### config.mk
export PLATFORM = asap7
export DESIGN_NAME = cpu_program_loader
export DESIGN_NICKNAME = d
export VERILOG_FILES = /design/src/rtl/cpu_program_loader.sv
export SDC_FILE = /design/constraint.sdc
export NUM_CORES = 1
export LEC_CHECK = 0
export CAP_MARGIN = 20
export CELL_PAD_IN_SITES_DETAIL_PLACEMENT = 2
export CELL_PAD_IN_SITES_GLOBAL_PLACEMENT = 2
export CORE_MARGIN = 1
export CORE_UTILIZATION = 37
export CORNER = TC
export DETAILED_ROUTE_END_ITERATION = 7
export DONT_BUFFER_PORTS = 1
export HOLD_SLACK_MARGIN = 12.0
export MAX_ROUTING_LAYER = M5
export PLACE_DENSITY = 0.79
export SLEW_MARGIN = 10
export SYNTH_ARGS = -nofsm -noshare
export SYNTH_HDL_FRONTEND = slang
export SYNTH_SLANG_ARGS = --single-unit
### constraint.sdc
# times in ps, capacitances in fF
create_clock -name clk -period 280 [get_ports clk]
set_clock_uncertainty 20 [all_clocks]
set_input_delay 42 -clock clk [delete_from_list [all_inputs] [get_ports clk]]
set_output_delay 42 -clock clk [all_outputs]
set_load 2 [all_outputs]
### src/rtl/cpu_program_loader.sv
// cpu_program_loader
// Turns a host byte stream (16-bit little-endian word count, then
// little-endian instruction words) into single-cycle instruction memory
// writes at consecutive addresses from 0. The CPU is held halted for the
// whole upload, and also after an aborted (oversized) upload, because the
// memory contents are not valid then.

module cpu_program_loader #(
    parameter int DATA_WIDTH = 16,
    parameter int SIZE       = 1024,
    parameter int ADDR_WIDTH = $clog2(SIZE)
) (
    input  logic                  clk,
    input  logic                  rst,
    input  logic                  start,
    input  logic                  in_valid,
    output logic                  in_ready,
    input  logic [7:0]            in_data,
    output logic                  busy,
    output logic                  done,
    output logic                  error,
    output logic                  cpu_halt,
    output logic                  write_enable,
    output logic [ADDR_WIDTH-1:0] write_addr,
    output logic [DATA_WIDTH-1:0] write_data
);

    localparam int BYTES  = DATA_WIDTH / 8;
    localparam int BIDX_W = (BYTES > 1) ? $clog2(BYTES) : 1;

    localparam logic [BIDX_W-1:0] LAST_BYTE = BIDX_W'(BYTES - 1);
    // The header is 16 bits; comparing at 17 bits keeps SIZE=65536 legal.
    localparam logic [16:0]       SIZE_EXT  = 17'(SIZE);

    typedef enum logic [2:0] {
        S_IDLE,
        S_LEN_LO,
        S_LEN_HI,
        S_DATA,
        S_WRITE,
        S_ERROR
    } state_t;

    state_t                  state_q, state_d;
    logic [7:0]              len_lo_q, len_lo_d;
    logic [15:0]             remaining_q, remaining_d;
    logic [ADDR_WIDTH-1:0]   addr_q, addr_d;
    logic [BIDX_W-1:0]       byte_idx_q, byte_idx_d;
    logic [DATA_WIDTH-1:0]   word_q, word_d;
    logic                    done_q, done_d;

    logic                    xfer;
    logic [15:0]             hdr_len;

    // A byte moves only when this block is ready and the host offers one.
    assign xfer    = in_valid && in_ready;
    // Full word count once the high header byte is on the bus.
    assign hdr_len = {in_data, len_lo_q};

    // Output decode: everything except done is a pure function of state.
    always_comb begin
        in_ready     = 1'b0;
        busy         = 1'b0;
        error        = 1'b0;
        cpu_halt     = 1'b0;
        write_enable = 1'b0;
        unique case (state_q)
            S_IDLE: begin
            end
            S_LEN_LO, S_LEN_HI, S_DATA: begin
                in_ready = 1'b1;
                busy     = 1'b1;
                cpu_halt = 1'b1;
            end
            S_WRITE: begin
                busy         = 1'b1;
                cpu_halt     = 1'b1;
                write_enable = 1'b1;
            end
            S_ERROR: begin
                error    = 1'b1;
                cpu_halt = 1'b1;
            end
            default: begin
            end
        endcase
    end

    assign done       = done_q;
    assign write_addr = addr_q;
    assign write_data = word_q;

    // Next-state logic for the sequencer and its counters.
    always_comb begin
        state_d     = state_q;
        len_lo_d    = len_lo_q;
        remaining_d = remaining_q;
        addr_d      = addr_q;
        byte_idx_d  = byte_idx_q;
        word_d      = word_q;
        done_d      = 1'b0;

        unique case (state_q)
            S_IDLE: begin
                if (start) begin
                    state_d = S_LEN_LO;
                end
            end

            S_LEN_LO: begin
                if (xfer) begin
                    len_lo_d = in_data;
                    state_d  = S_LEN_HI;
                end
            end

            S_LEN_HI: begin
                if (xfer) begin
                    if (hdr_len == 16'd0) begin
                        // Empty program: finish at once, nothing written.
                        state_d = S_IDLE;
                        done_d  = 1'b1;
                    end else if ({1'b0, hdr_len} > SIZE_EXT) begin
                        state_d = S_ERROR;
                    end else begin
                        state_d     = S_DATA;
                        addr_d      = '0;
                        byte_idx_d  = '0;
                        remaining_d = hdr_len;
                    end
                end
            end

            S_DATA: begin
                if (xfer) begin
                    // First byte of a word lands in the least significant lane.
                    for (int b = 0; b < BYTES; b++) begin
                        if (byte_idx_q == BIDX_W'(b)) begin
                            word_d[8*b +: 8] = in_data;
                        end
                    end
                    if (byte_idx_q == LAST_BYTE) begin
                        state_d = S_WRITE;
                    end else begin
                        byte_idx_d = byte_idx_q + BIDX_W'(1);
                    end
                end
            end

            S_WRITE: begin
                // The write happens this cycle; advance for the next word.
                addr_d      = addr_q + ADDR_WIDTH'(1);
                remaining_d = remaining_q - 16'd1;
                byte_idx_d  = '0;
                if (remaining_q == 16'd1) begin
                    state_d = S_IDLE;
                    done_d  = 1'b1;
                end else begin
                    state_d = S_DATA;
                end
            end

            S_ERROR: begin
                if (start) begin
                    state_d = S_LEN_LO;
                end
            end

            default: begin
                state_d = S_IDLE;
            end
        endcase
    end

    // State and datapath registers; reset abandons any upload in progress.
    always_ff @(posedge clk) begin
        if (rst) begin
            state_q     <= S_IDLE;
            len_lo_q    <= '0;
            remaining_q <= '0;
            addr_q      <= '0;
            byte_idx_q  <= '0;
            word_q      <= '0;
            done_q      <= 1'b0;
        end else begin
            state_q     <= state_d;
            len_lo_q    <= len_lo_d;
            remaining_q <= remaining_d;
            addr_q      <= addr_d;
            byte_idx_q  <= byte_idx_d;
            word_q      <= word_d;
            done_q      <= done_d;
        end
    end

endmodule

==> flow_summary.yaml, run 1 <==
setup_path:
  crit_fanout: 10
  arrival_ps: 345
  reg2reg_from: "state_q[1]$_SDFFE_PP0P_"
  start_kind: "flip-flop"
  startpoint: "state_q[1]$_SDFFE_PP0P_"
  end_kind: "flip-flop"
  required_ps: 307
  worst-setup-path-type: "flip-flop to flip-flop"
  r2r_slack_ps: -38
sta:
  maxSlewViolCount: 0
  timing.fmax_mhz: 3140
  setup_ws_ps: -38.1
  hold_viol: 14
  rsz0062_at_grt: "true"
  max-slew-margin-rel: 0.556
  fin_crit_sh: 1.14
  min_period_ps: 318
  fin_tns_setup_ps: -828
  hold_slack_ps: -54.2
  worstMarginPinSlew_ps: 142
  setup_viol: 47
power_and_ir_drop:
  p_leak_nw: 60.8
  power_mw: 0.905
  peakVddDrop_v: 0.00531
  p_seq_frac: 0.337
  power_density_mw_per_mm2: 16000
  p_sw_mw: 0.328
  comb_power_share: 0.486
  pwr-share-clk: 0.177
  switching_share: 0.362
  internal-power_mw: 0.577
detailed_routing:
  firstDrtPassIters: 2
  drcViolationCount: 0
  post_drt_wl_per_cell_um: 2.54
  via_count: 3850
  via_per_inst: 7.17
  ant_nets: 0
  drtIter0Drc: 106
  finalWirelength_um: 1360
final_layout:
  ff_latch_area_um2: 16.1
  antenna_cells: 0
  nNetsFinal: 468
  mostFrequentLayoutCells: "DFFHQNx1 (54), BUFx3 (53), BUFx2 (50), INVx1 (44), AO21x1 (34)"
  stdcell_count: 537
  drive_gt1_frac: 0.442
  mostFrequentLayoutCell: "DFFHQNx1"
  areaGrowthSynthToFinish_pct: 27.5
  multi_input_area_um2: 24.4
  n_fill_cell: 770
clocking:
  clk-insertion-delay-late_ps: 63
  cts.path.max_buffers: 2
  ctsHtreeMaxLevel: 2
  clk_pin_slew_ps: 36
  root_buffer: "BUFx4"
  cts_buffers: 5
  cts.sinks: 55
  cts_tree: "built"
worst_hold_path:
  worstHoldStart: "rst"
  holdCritPathClass: "input pin to flip-flop"
synth:
  synth_cells: 361
  synthesis.nets: 373
  synth_cell_types: 35
  synth.top_cell.area_share: 0.362
  ys_ff_latch: 55
  syn_area_per_cell_um2: 0.123
  synth.yosys.warnings: 1
  synth_largest_area_cell: "DFFHQNx1"
  synth_area_leaders: "DFFHQNx1 (36%), OA211x2 (8.2%), NAND2x1 (6.9%)"
  ys_seq_area_frac: 0.362
  syn_area_um2: 44.3
flow_run:
  cap_violations: 0
floorplan:
  fp.dieW_um: 12.9
  core_region_area_um2: 118
  design.die.area_um2: 167
  rows: 40
  die_h_um: 12.9
  ios: 44
  initial_core_util: 0.376
status:
  violations: "hold timing, setup timing"
  status: "finished, violations left"
placement:
  dp_hpwl_um: 779
  place_inst: 469
  io_buffers: 0
  place.gp.congestion: 0.584
  dp_slack_ps: -20.4
global_route:
  grt_pass1_wl_um: 1920
  grt_pass1_vias: 3696
  overflow: 0
  grt_usage: 0.118
  grt_start_max_net_pins: 31
-- registers in the layout, indices dropped and copies added (netlist names) --
register     flops
len_lo_q         8
state_q          3
remaining_q     16
byte_idx_q       1
write_addr      10
done             1
write_data      16
-- what timing repair did --
action | in CTS | in global routing
hold endpoints to repair | 45 | 15
pin swaps | 9 | 5
endpoints found under the setup margin | 32 | 50
hold buffers | 48 | 1
cloned | 0 | 1
setup buffers | 6 | 4
gates resized for setup | 11 | 10
-- per-stage QoR --
step,area [um2],utilization
global route,56.4,0.479
finish,56.4,0.479
CTS,55.5,0.471
global placement,49.8,0.423
detailed placement,49.8,0.423
floorplan,44.5,-
-- cells in the mapped netlist (all sizes together) --
cell	instances
DFFHQN	55
INV	48
NAND2	36
AO21	34
OA211	31
BUF	28
NOR2	17
AND2	16
AND3	15
AO32	12
AND4	9
AOI21	9
OA21	7
OR4	7
OR3	6
OR2	5
AND5	4
AOI221	4
AOI211	3
OAI21	3
OR5	3
AO22	2
AO33	2
NAND3	2
XNOR2	2
AO221	1
-- metal layers --
layer  wire length [um]  share of wire  GRT usage  up-vias
M4                   90          0.066     0.0274       34
M6                    0              0          -        0
M7                    0              0          -        -
M2                  506           0.37      0.189     2176
M1                    -              -          -     1455
M3                  727           0.53      0.201      185
M5                   38          0.028     0.0194        0
-- worst paths after layout --
check / to / cells after the start
setup / recovery: remaining_q[3]$_SDFFE_PP0P_ / 9
hold / removal: state_q[2]$_SDFFE_PP0P_ / 1
setup reg to reg: remaining_q[3]$_SDFFE_PP0P_ / 9
hold reg to reg: write_addr[9]$_SDFFE_PP0P_ / 1
-- kinds of logic after synthesis --
family / Yosys count / synth area share
and+or+nand+nor: 120 / 0.257
AOI/OAI and AO/OA: 108 / 0.274
DFF: 55 / 0.362
buffers and inverters: 76 / 0.0992
xor gates and xnor gates: 2 / 0.00725
-- worst max-delay path: stages (launching register included) --
cell and delay [ps]:
DFFHQNx1 67, BUFx3 27, INVx1 13, AND3x1 33, AND3x4 34, NAND3x2 18, BUFx6f 28, AO21x1 24
BUFx3 19, AOI221x1 15
-- power groups by stage --
stage / logic (mW) / clock network (mW) / registers [mW]
5_1_grt: 0.457 / 0.166 / 0.307
4_1_cts: 0.412 / 0.158 / 0.302
2_1_floorplan: 0.294 / 0 / 0.315
3_5_place_dp: 0.377 / 0 / 0.316
6_report: 0.440 / 0.160 / 0.305
3_3_place_gp: 0.370 / 0 / 0.315
-- cell type report --
cell class | instances | area share
multi-input cells | 230 | 0.433
flip-flops and latches | 55 | 0.285
repair buffers | 116 | 0.181
well taps | 80 | 0.0414
inverters | 48 | 0.0393
clock buffers | 6 | 0.0168
clock inverters | 2 | 0.00362
(Power assumes the default switching activity.)
==> inputs of run 2 (changes only) <==
--- a/config.mk
+++ b/config.mk
@@ -13,6 +13,7 @@
 export CORNER = TC
 export DETAILED_ROUTE_END_ITERATION = 7
 export DONT_BUFFER_PORTS = 1
+export GPL_TIMING_DRIVEN = 0
 export HOLD_SLACK_MARGIN = 12.0
 export MAX_ROUTING_LAYER = M5
 export PLACE_DENSITY = 0.79
==> flow_summary.yaml, run 2 (same netlist as run 1, synthesis figures left out) <==
status:
  status: "finished, violations left"
  violations: "setup timing"
setup_path:
  end_kind: "flip-flop"
  worst-setup-path-type: "flip-flop to flip-flop"
  crit_fanout: 6
  r2r.worst_path.cells: 9
  required_ps: 311
  start_kind: "flip-flop"
  arrival_ps: 347
placement:
  place.gp.congestion: 0.600
  io_buffers: 0
  dp_hpwl_um: 820
  dp_slack_ps: -30.9
detailed_routing:
  ant_nets: 0
  finalWirelength_um: 1320
  via_per_inst: 7.32
  drtIter0Drc: 71
  firstDrtPassIters: 4
  post_drt_wl_per_cell_um: 2.62
  via_count: 3695
  drcViolationCount: 0
power_and_ir_drop:
  switching_share: 0.365
  comb_power_share: 0.469
  p_seq_frac: 0.346
  power_mw: 0.881
  p_sw_mw: 0.322
  peakVddDrop_v: 0.00458
  pwr-share-clk: 0.185
  power_density_mw_per_mm2: 16200
  p_leak_nw: 56.5
  internal-power_mw: 0.559
sta:
  max-slew-margin-rel: 0.793
  worstMarginPinSlew_ps: 66.2
  hold_viol: 0
  maxSlewViolCount: 0
  setup_viol: 45
  rsz0062_at_grt: "true"
  fin_crit_sh: 1.13
  setup_ws_ps: -36.7
  timing.fmax_mhz: 3160
  min_period_ps: 317
  hold_slack_ps: 12.4
floorplan:
  die_h_um: 12.9
  ios: 44
  rows: 40
  fp.dieW_um: 12.9
  design.die.area_um2: 167
  core_region_area_um2: 118
  initial_core_util: 0.376
global_route:
  use_m3: 0.218
  grt_pass1_wl_um: 2040
  grt_usage: 0.129
  m4_usage: 0.0298
  grt_start_max_net_pins: 20
  grt_most_used_layer: "M3"
  grtUsagem2: 0.209
  overflow: 0
  grt_pass1_vias: 3670
final_layout:
  mostFrequentLayoutCell: "DFFHQNx1"
  fin_util: 0.461
  nNetsFinal: 436
  antenna_cells: 0
  areaGrowthSynthToFinish_pct: 22.6
  mostFrequentLayoutCells: "DFFHQNx1 (55), INVx1 (45), BUFx2 (39), AO21x1 (34), NAND2x1 (34)"
  drive_gt1_frac: 0.395
clocking:
  ctsHtreeMaxLevel: 2
  cts_tree: "built"
  cts.sinks: 55
  clk-insertion-delay-late_ps: 65
  cts_buffers: 5
  root_buffer: "BUFx4"
  cts.path.max_buffers: 2
  clk_pin_slew_ps: 38
worst_hold_path:
  holdCritPathClass: "input pin to flip-flop"
  whs_path_depth: 3
flow_run:
  cap_violations: 0
-- run 2: power by group through the flow --
stage	clock network, mW	logic, mW	registers [mW]
6_report	0.163	0.413	0.305
4_1_cts	0.165	0.394	0.304
2_1_floorplan	0	0.294	0.315
3_5_place_dp	0	0.331	0.319
5_1_grt	0.171	0.430	0.307
3_3_place_gp	0	0.326	0.319
-- run 2: per-layer routing --
metal  routed length [um]  vias up
M1                      -     1391
M2                    504     2099
M3                    697      181
M4                     95       24
M5                     26        0
M6                      0        0
M7                      0        -
-- run 2: layout make-up --
| class | count | area (um2) |
|---|---|---|
| clock inverters | 2 | 0.467 |
| flip-flops and latches | 55 | 16.0 |
| repair buffers | 58 | 4.83 |
| clock buffers | 6 | 0.948 |
| plain buffers | 26 | 3.13 |
| well taps | 80 | 2.33 |
| inverters | 48 | 2.22 |
| fillers | 754 | 63.5 |
| multi-input cells | 230 | 24.3 |
-- run 2: path summary, 6_finish.rpt --
check	from	endpoint	slack (ps)
min reg2reg	write_addr[9]$_SDFFE_PP0P_	write_addr[9]$_SDFFE_PP0P_	38
min	in_data[2]	len_lo_q[2]$_SDFFE_PP0P_	12
max reg2reg	state_q[0]$_SDFFE_PP0P_	remaining_q[4]$_SDFFE_PP0P_	-37
max	state_q[0]$_SDFFE_PP0P_	remaining_q[4]$_SDFFE_PP0P_	-37
-- run 2: metrics by stage --
stage                     std cells  TNS [ps]  cell area [um2]
final                           505      -783             54.3
after global routing            505     -1182             54.3
after CTS                       500      -781             53.7
after detailed placement        441      -879             46.8
after global placement          441      -798             46.8
after floorplan                 361      -150             44.5
-- run 2: worst max-delay path, cell delays in order (launching register included) --
cell and delay [ps]:
DFFHQNx1 60, BUFx6f 21, BUFx3 24, AND3x2 36
AND3x4 33, NAND3x2 16, BUFx6f 26, NAND2x2 17
BUFx6f 22, AO32x1 24
-- run 2: repair_timing --
| action | in CTS | in global routing |
|---|---|---|
| endpoints found under the hold margin | 42 | 1 |
| endpoints found under the setup margin | 47 | 57 |
| gates resized for setup | 37 | 7 |
| setup buffers | 20 | 5 |
| hold buffers | 29 | 1 |
| pin swaps | 4 | 3 |
| cloned | 3 | 0 |
==> inputs of run 3 (changes only) <==
--- a/config.mk
+++ b/config.mk
@@ -9,14 +9,14 @@
 export CELL_PAD_IN_SITES_DETAIL_PLACEMENT = 2
 export CELL_PAD_IN_SITES_GLOBAL_PLACEMENT = 2
 export CORE_MARGIN = 1
-export CORE_UTILIZATION = 37
+export CORE_UTILIZATION = 44
 export CORNER = TC
 export DETAILED_ROUTE_END_ITERATION = 7
 export DONT_BUFFER_PORTS = 1
 export GPL_TIMING_DRIVEN = 0
 export HOLD_SLACK_MARGIN = 12.0
 export MAX_ROUTING_LAYER = M5
-export PLACE_DENSITY = 0.79
+export PLACE_DENSITY = 0.88
 export SLEW_MARGIN = 10
 export SYNTH_ARGS = -nofsm -noshare
 export SYNTH_HDL_FRONTEND = slang
==> constraint.sdc (replaced) <==
# times in ps, capacitances in fF
create_clock -name clk -period 400 [get_ports clk]
set_clock_uncertainty 20 [all_clocks]
set_input_delay 60 -clock clk [delete_from_list [all_inputs] [get_ports clk]]
set_output_delay 60 -clock clk [all_outputs]
set_load 2 [all_outputs]
==> flow_summary.yaml, run 3 (same netlist as run 1, synthesis figures left out) <==
final_layout:
  fin_util: 0.505
  n_fill_cell: 692
  nNetsFinal: 407
  antenna_cells: 0
  mostFrequentLayoutCells: "BUFx2 (55), DFFHQNx1 (55), INVx1 (46), NAND2x1 (35), AO21x1 (34)"
  drive_gt1_frac: 0.333
  areaGrowthSynthToFinish_pct: 10.8
clocking:
  root_buffer: "BUFx2"
  clk-insertion-delay-late_ps: 66
  clk_pin_slew_ps: 61
  cts_setup_buffers: 0
  cts_tree: "built"
  ctsHtreeMaxLevel: 2
  cts.path.max_buffers: 2
  cts.sinks: 55
  cts_buffers: 5
power_and_ir_drop:
  p_sw_mw: 0.210
  comb_power_share: 0.448
  internal-power_mw: 0.323
  pwr-share-clk: 0.147
  switching_share: 0.394
  power_density_mw_per_mm2: 10900
  power_mw: 0.532
  peakVddDrop_v: 0.00305
  p_seq_frac: 0.405
  p_leak_nw: 46.0
setup_path:
  worst-setup-path-type: "flip-flop to primary output"
  crit_buf_inv: 4
  end_kind: "primary output"
  crit_path_max_incr_delay_ps: 59
  path_cells: "BUFx3 > NAND2x1 > OR2x2 > BUFx3 > INVx5 > BUFx4f > OR2x2"
  slowest_stage: "DFFHQNx1"
  arrival_ps: 305
  required_ps: 320
  crit_fanout: 19
  start_kind: "flip-flop"
  crit_family: "buffers and inverters"
detailed_routing:
  finalWirelength_um: 1190
  via_per_inst: 7.60
  post_drt_wl_per_cell_um: 2.54
  ant_nets: 0
  drtIter0Drc: 105
  drcViolationCount: 0
  firstDrtPassIters: 4
  via_count: 3555
sta:
  timing.fmax_mhz: 2600
  rsz0062_at_grt: "false"
  setup_ws_ps: 14.9
  maxSlewViolCount: 0
  hold_slack_ps: 15.7
  fin_tns_setup_ps: 0
  min_period_ps: 385
  max-slew-margin-rel: 0.794
  fin_crit_sh: 0.963
  hold_viol: 0
  setup_viol: 0
  worstMarginPinSlew_ps: 66.1
global_route:
  grt_usage: 0.130
  grt_pass1_vias: 3397
  overflow: 0
  grt_pass1_wl_um: 1840
  grt_start_max_net_pins: 20
floorplan:
  rows: 36
  design.die.area_um2: 145
  die_h_um: 12.0
  ios: 44
  initial_core_util: 0.456
  core_region_area_um2: 97.1
  fp.dieW_um: 12.0
placement:
  io_buffers: 0
  dp_hpwl_um: 785
  place.gp.congestion: 0.599
  dp_slack_ps: 59.3
flow_run:
  cap_violations: 0
worst_hold_path:
  holdCritPathClass: "input pin to flip-flop"
status:
  status: "complete, no violations"
[run 3: path summary, 6_finish.rpt]
path,from,end,slack (ps),cells past startpoint
max,state_q[0]$_SDFFE_PP0P_,busy,15,7
max reg2reg,state_q[0]$_SDFFE_PP0P_,write_data[6]$_SDFFE_PP0P_,62,9
min,rst,remaining_q[6]$_SDFFE_PP0P_,16,3
min reg2reg,write_addr[9]$_SDFFE_PP0P_,write_addr[9]$_SDFFE_PP0P_,39,1
[run 3: layer usage]
metal  wire length (um)  vias up  track usage
M7                    0        -            -
M6                    0        0            -
M5                   21        0       0.0182
M4                   88       20       0.0285
M3                  612      185        0.213
M2                  469     2017        0.223
M1                    -     1333            -
[run 3: per-stage QoR]
| stage | std cells | instance area [um2] |
|---|---|---|
| detailed placement | 433 | 46.3 |
| global placement | 433 | 46.3 |
| finish | 468 | 49.0 |
| floorplan | 361 | 44.3 |
| CTS | 467 | 48.9 |
| global route | 468 | 49.0 |
[run 3: what timing repair did]
action / CTS / global route
gates cloned: 0 / 0
hold endpoints to repair: 32 / 1
gates resized for setup: 1 / 2
endpoints found under the setup margin: 1 / 1
hold buffers: 27 / 1
[run 3: cell type report]
| class | instances | area, um2 | share of cell area |
|---|---|---|---|
| multi-input cells | 230 | 23.8 | 0.486 |
| plain buffers | 27 | 2.19 | 0.0446 |
| clock inverters | 3 | 0.292 | 0.00595 |
| flip-flops and latches | 55 | 16.0 | 0.327 |
| inverters | 48 | 2.17 | 0.0443 |
| well taps | 72 | 2.10 | 0.0428 |
| clock buffers | 5 | 0.365 | 0.00744 |
| repair buffers | 28 | 2.04 | 0.0416 |
[run 3: tightest hold or removal path, delay by kind of cell]
kind,cells,cell delay (ps)
compound gates,1,20
simple gates,1,14
buf+inv,1,30
[run 3: power by group through the flow]
stage	Clock [mW]	Combinational (mW)	Sequential, mW
floorplan	0	0.204	0.221
global placement	0	0.226	0.223
detailed placement	0	0.229	0.224
CTS	0.0775	0.237	0.216
global route	0.0823	0.249	0.217
finish	0.0782	0.239	0.216
